### config.mk
export PLATFORM = ihp-sg13g2
export DESIGN_NAME = mem3_result_streamer
export DESIGN_NICKNAME = d
export VERILOG_FILES = /design/src/rtl/mem3_result_streamer.sv
export SDC_FILE = /design/constraint.sdc
export NUM_CORES = 1
export LEC_CHECK = 0
export ABC_CLOCK_PERIOD_IN_PS = 2800
export BUFFER_PORTS_ARGS = -buffer_cell sg13g2_buf_4
export CAP_MARGIN = 20
export CORE_MARGIN = 20
export CORE_UTILIZATION = 35
export DETAILED_ROUTE_END_ITERATION = 6
export SLEW_MARGIN = 10
export SYNTH_ARGS = -nofsm -noshare
export SYNTH_HDL_FRONTEND = slang
export SYNTH_SLANG_ARGS = --single-unit
### constraint.sdc
create_clock -name clk -period 2.8 [get_ports clk]
set_input_delay 0.42 -clock clk [delete_from_list [all_inputs] [get_ports clk]]
set_output_delay 0.42 -clock clk [all_outputs]
set_load 0.05 [all_outputs]
### src/rtl/mem3_result_streamer.sv
// rtl/mem3_result_streamer.sv - streams a run of mem3 result words onto a valid/ready output
//
// Purpose: on a start pulse, reads word_count words from mem3 starting at base_addr
// (addresses wrap modulo MEM_SIZE; 1-cycle read latency). The words are buffered
// in a 2-entry FIFO and presented on a valid/ready stream, with out_last marking
// the final word. done pulses for one cycle when the run has fully drained.
//
// Ports:
//   clk, rst_n      clock, asynchronous active-low reset
//   start_drain     1-cycle start pulse, honoured only when idle
//   base_addr       first mem3 address (sampled with start_drain)
//   word_count      number of words, 0..MEM_SIZE (sampled with start_drain)
//   read_en         mem3 read enable
//   read_address    mem3 read address
//   mem_data        mem3 read data, valid the cycle after read_en
//   out_valid       out_data/out_last hold a word
//   out_ready       consumer accepts the word when out_valid is high
//   out_data        streamed word
//   out_last        final word of the run
//   busy            run in progress
//   done            1-cycle end-of-run pulse
module mem3_result_streamer #(
  parameter int DATA_WIDTH = 32,
  parameter int ADDR_WIDTH = 5,
  parameter int MEM_SIZE   = 32,
  parameter int FIFO_DEPTH = 2
) (
  input  logic                  clk,
  input  logic                  rst_n,
  input  logic                  start_drain,
  input  logic [ADDR_WIDTH-1:0] base_addr,
  input  logic [ADDR_WIDTH:0]   word_count,
  output logic                  read_en,
  output logic [ADDR_WIDTH-1:0] read_address,
  input  logic [DATA_WIDTH-1:0] mem_data,
  output logic                  out_valid,
  input  logic                  out_ready,
  output logic [DATA_WIDTH-1:0] out_data,
  output logic                  out_last,
  output logic                  busy,
  output logic                  done
);

  typedef enum logic [1:0] {S_IDLE, S_ISSUE, S_FLUSH, S_DONE} state_t;

  localparam logic [ADDR_WIDTH-1:0] LAST_ADDR = ADDR_WIDTH'(MEM_SIZE - 1);
  localparam logic [ADDR_WIDTH-1:0] ADDR_ONE  = ADDR_WIDTH'(1);
  localparam logic [ADDR_WIDTH:0]   CNT_ONE   = (ADDR_WIDTH + 1)'(1);
  localparam logic [2:0]            FIFO_CAP  = 3'(FIFO_DEPTH);

  state_t                r_state;
  state_t                w_state_next;
  logic [ADDR_WIDTH-1:0] r_addr;
  logic [ADDR_WIDTH:0]   r_remaining;
  logic                  r_inflight;
  logic                  r_inflight_last;
  logic [DATA_WIDTH-1:0] r_fifo_data [FIFO_DEPTH];
  logic                  r_fifo_last [FIFO_DEPTH];
  logic                  r_wr_ptr;
  logic                  r_rd_ptr;
  logic [1:0]            r_count;

  logic                  w_push;
  logic                  w_pop;
  logic [2:0]            w_occ;
  logic [1:0]            w_count_next;
  logic                  w_final_read;

  assign out_valid    = (r_count != 2'd0);
  assign out_data     = r_fifo_data[r_rd_ptr];
  assign out_last     = r_fifo_last[r_rd_ptr];
  assign read_address = r_addr;

  // A read in flight always lands in the FIFO on the next edge, so it counts
  // against capacity; a word leaving this cycle frees its slot immediately.
  assign w_push       = r_inflight;
  assign w_pop        = out_valid & out_ready;
  assign w_occ        = {1'b0, r_count} + {2'b00, r_inflight} - {2'b00, w_pop};
  assign w_count_next = r_count + {1'b0, w_push} - {1'b0, w_pop};
  assign w_final_read = read_en && (r_remaining == CNT_ONE);

  always_comb begin
    w_state_next = r_state;
    read_en      = 1'b0;
    busy         = 1'b0;
    done         = 1'b0;
    case (r_state)
      S_IDLE: begin
        if (start_drain) begin
          w_state_next = (word_count == '0) ? S_DONE : S_ISSUE;
        end
      end
      S_ISSUE: begin
        busy    = 1'b1;
        read_en = (r_remaining != '0) && (w_occ < FIFO_CAP);
        if (read_en && (r_remaining == CNT_ONE)) begin
          w_state_next = S_FLUSH;
        end
      end
      S_FLUSH: begin
        busy = 1'b1;
        // No reads are issued here, so an empty FIFO next cycle also means
        // nothing is left in flight.
        if (w_count_next == 2'd0) begin
          w_state_next = S_DONE;
        end
      end
      S_DONE: begin
        done         = 1'b1;
        w_state_next = S_IDLE;
      end
      default: w_state_next = S_IDLE;
    endcase
  end

  always_ff @(posedge clk or negedge rst_n) begin
    if (!rst_n) begin
      r_state         <= S_IDLE;
      r_addr          <= '0;
      r_remaining     <= '0;
      r_inflight      <= 1'b0;
      r_inflight_last <= 1'b0;
      r_wr_ptr        <= 1'b0;
      r_rd_ptr        <= 1'b0;
      r_count         <= 2'd0;
      for (int i = 0; i < FIFO_DEPTH; i++) begin
        r_fifo_data[i] <= '0;
        r_fifo_last[i] <= 1'b0;
      end
    end else begin
      r_state <= w_state_next;
      if ((r_state == S_IDLE) && start_drain) begin
        r_addr      <= base_addr;
        r_remaining <= word_count;
      end else if (read_en) begin
        r_addr      <= (r_addr == LAST_ADDR) ? '0 : r_addr + ADDR_ONE;
        r_remaining <= r_remaining - CNT_ONE;
      end
      r_inflight      <= read_en;
      r_inflight_last <= w_final_read;
      if (w_push) begin
        r_fifo_data[r_wr_ptr] <= mem_data;
        r_fifo_last[r_wr_ptr] <= r_inflight_last;
        r_wr_ptr              <= ~r_wr_ptr;
      end
      if (w_pop) begin
        r_rd_ptr <= ~r_rd_ptr;
      end
      r_count <= w_count_next;
    end
  end

endmodule
==> summary.txt <==
Finish
  • Fillers: between 1000 and 1500
  • Final core utilization: between 40 and 50%
  • Layout area overhead: 30.42%
  • Multi-input logic area: approximately 2800 sq um
  • Fraction of layout instances using a drive strength above 1: between 20% and 30%
  • Diode count: 0
  • Final Cell Area: 9288 sq um
  • FF+latch area: between 4000 and 5000 sq um
  • Final net count: 470

Floorplan
  • Tap cells: 0
  • Die Y: approximately 180 um
  • Starting Density: between 30% and 40%
  • I/O pins: 89
  • Core ar.: ~20000 sq um
  • Core Rows: 37
  • Die width: between 150 and 200 um
  • Die area: between 30000 and 40000 sq um

Clocking
  • Post-CTS Resized: 0
  • CTS Root Cell: buf_8
  • CTS tree: done
  • Sink Count: 85
  • Worst-Skew Late Latency: ~0.30 ns
  • Postcts setup bufs: 0
  • CTS H-Tree Depth: 4
  • Clock Path Buffers: 2
  • Clock transition at path regs: around 0.030 ns
  • Cts hold-fix bufs: 0
  • TritonCTS Buffers: 17

Synth
  • Register area share after synthesis: between 50 and 60%
  • Yosys reg bits: between 80 and 90
  • Commonest cells post-synth: mux2_1, dfrbpq_1, o21ai_1, nand2_1
  • Distinct cells, synth: 32
  • Post-synth top flop: dfrbpq_1
  • Mapped Area: between 7000 and 8000 sq um
  • Post-synth top area cell: dfrbpq_1
  • Top cell type's share of synthesized area: between 50% and 60%
  • Ys Warns: 1
  • Net Count, Synth: around 350
  • Mapped Cells: 301
  • Syn Area/Cell: about 24 sq um
  • Count leader, synth: mux2_1
  • Top cells by area, synth: dfrbpq_1, mux2_1, o21ai_1

Timing
  • Max Slew Vio Count: 0
  • Final Hold Fails: 0
  • # setup viols final: 0
  • RSZ-0062 raised after global routing: no
  • Fmax: about 540 MHz
  • Final Cycle Share: approximately two thirds
  • Worst-Margin Slew: 0.4511 ns
  • Setup TNS: 0 ns
  • Max-fanout violation count: 1
  • Hold WS: 0.2923 ns
  • Worst Skew: about 0.012 ns
  • Minimum clock period: about 1.9 ns
  • Relative slew margins: 82.01%

Drt
  • DR pass1 iterations: 4
  • DR vias: about 2600
  • Detail Route Antenna Nets: 0
  • Vias per cell: ~6
  • Routed WL: between 10000 and 15000 um
  • Iter 0 DRT Violations: 88
  • Wire length per cell: between 30 and 40 um
  • Drt drc: 0

Global route
  • Tot GR Track Use: 5.582%
  • Largest net degree at the start of global routing: 17
  • Global route overflow: 0
  • Vias in the first global route: between 3000 and 4000
  • Antenna violations before repair: 0
  • First-pass GRT wire length: approximately 21000 um

Setup path
  • CP startpoint: r_rd_ptr
  • Critical Path RT: 2.38 ns
  • Worst r2r path cells: 5
  • R2R setup slack: approximately 1.4 ns
  • WS Path Type: register to output pin
  • Worst Path Max Fanout: 8
  • FF-to-FF End: r_fifo_data[11]
  • Reg2Reg Launch Point: r_inflight
  • Setup crit end kind: output pin
  • Worst setup path end: out_data[16]
  • Arrival @ worst endpoint: roughly 1.4 ns
  • Setup crit start kind: register

Power
  • Peak VDD IR: 0.004800 V
  • Overall Power: about 6600 uW
  • Pleak: roughly 0.74 uW
  • Power per standard cell area: between 700 and 800 nW/um^2

Placed design
  • Detail Placement HPWL: about 10000 um
  • DP Area: 8479 sq um
  • Gpl congestion: a little over 0.5
  • Port bufs: 88

Run
  • Total of max-cap violations: 0

Run status
  • Failing checks: fanout limit
  • Status: finished, violations left

Worst hold path
  • Hold Path Stages: 1
  • Hold Path Class: register to register
## critical path, stage by stage, from the launching register on
cell and delay [ns]:
dfrbpq_1 0.29, buf_1 0.26, buf_1 0.26, mux2_1 0.22, buf_4 0.11
## flip-flops by register name, indices dropped and copies added (netlist names)
register         count
r_inflight_last      1
r_state              2
r_remaining          6
r_rd_ptr             1
r_fifo_data         64
read_address         5
r_inflight           1
r_count              2
r_fifo_last          2
r_wr_ptr             1
## cell usage in the layout, fill, tap and decap left out, types with 3 or more instances in the layout
cell type  instances
a21oi_1            8
buf_1             30
buf_16            16
buf_4             88
dfrbpq_1          85
inv_1             17
mux2_1           102
nand2_1           12
nand2b_1           4
nand3_1            7
nand4_1            3
nor2_1             6
nor2b_1            7
o21ai_1           15
or2_1              3
xor2_1             6
## where the power goes
part           switching (uW)  internal, uW
Sequential                240          2470
Combinational            1340          1240
Clock                     392           866
Total                    1970          4580
## through the flow
step | instances | setup slack [ns]
floorplan | 301 | 1.423
global placement | 404 | 1.284
detailed placement | 404 | 1.224
CTS | 432 | 0.9081
global route | 432 | 0.8197
finish | 432 | 0.9383
## kinds of logic (layout without fill, tap and decap cells)
logic type	Yosys count	count (layout)	synth area share, %
multiplexers	102	102	25.99
flip-flops	85	85	58.47
AND/OR/NAND/NOR	57	57	7.720
AO/OA/AOI/OAI	28	28	3.795
buffers and inverters	21	152	2.395
XOR/XNOR	8	8	1.631
## routing by layer
metal	up-vias	share of wire (%)	wire length, um	global-route usage [%]
Metal1	1391	-	-	-
Metal3	4	47	6165	9.353
Metal5	-	0	0	0
Metal2	1188	53	7024	13.42
Metal4	0	0.053	7	0
## final cells by class
| class | instances | area share (%) |
|---|---|---|
| clock inverter | 11 | 0.6447 |
| inverter | 6 | 0.3516 |
| multi-input combinational | 195 | 30.01 |
| clock buffer | 17 | 8.068 |
| timing repair buffer | 118 | 16.10 |
| sequential | 85 | 44.83 |
## worst min-delay path by stage
| stage | slack [ns] | start | endpoint |
|---|---|---|---|
| 2_1_floorplan | 0.27 | r_wr_ptr | r_wr_ptr |
| 4_1_cts | 0.28 | base_addr[0] | read_address[0] |
| 3_3_place_gp | 0.28 | r_wr_ptr | r_wr_ptr |
| 6_report | 0.29 | r_wr_ptr | r_wr_ptr |
| 5_1_grt | 0.28 | mem_data[4] | r_fifo_data[4] |
| 3_5_place_dp | 0.28 | r_wr_ptr | r_wr_ptr |
Note: power is estimated with default switching activity, not from simulation.
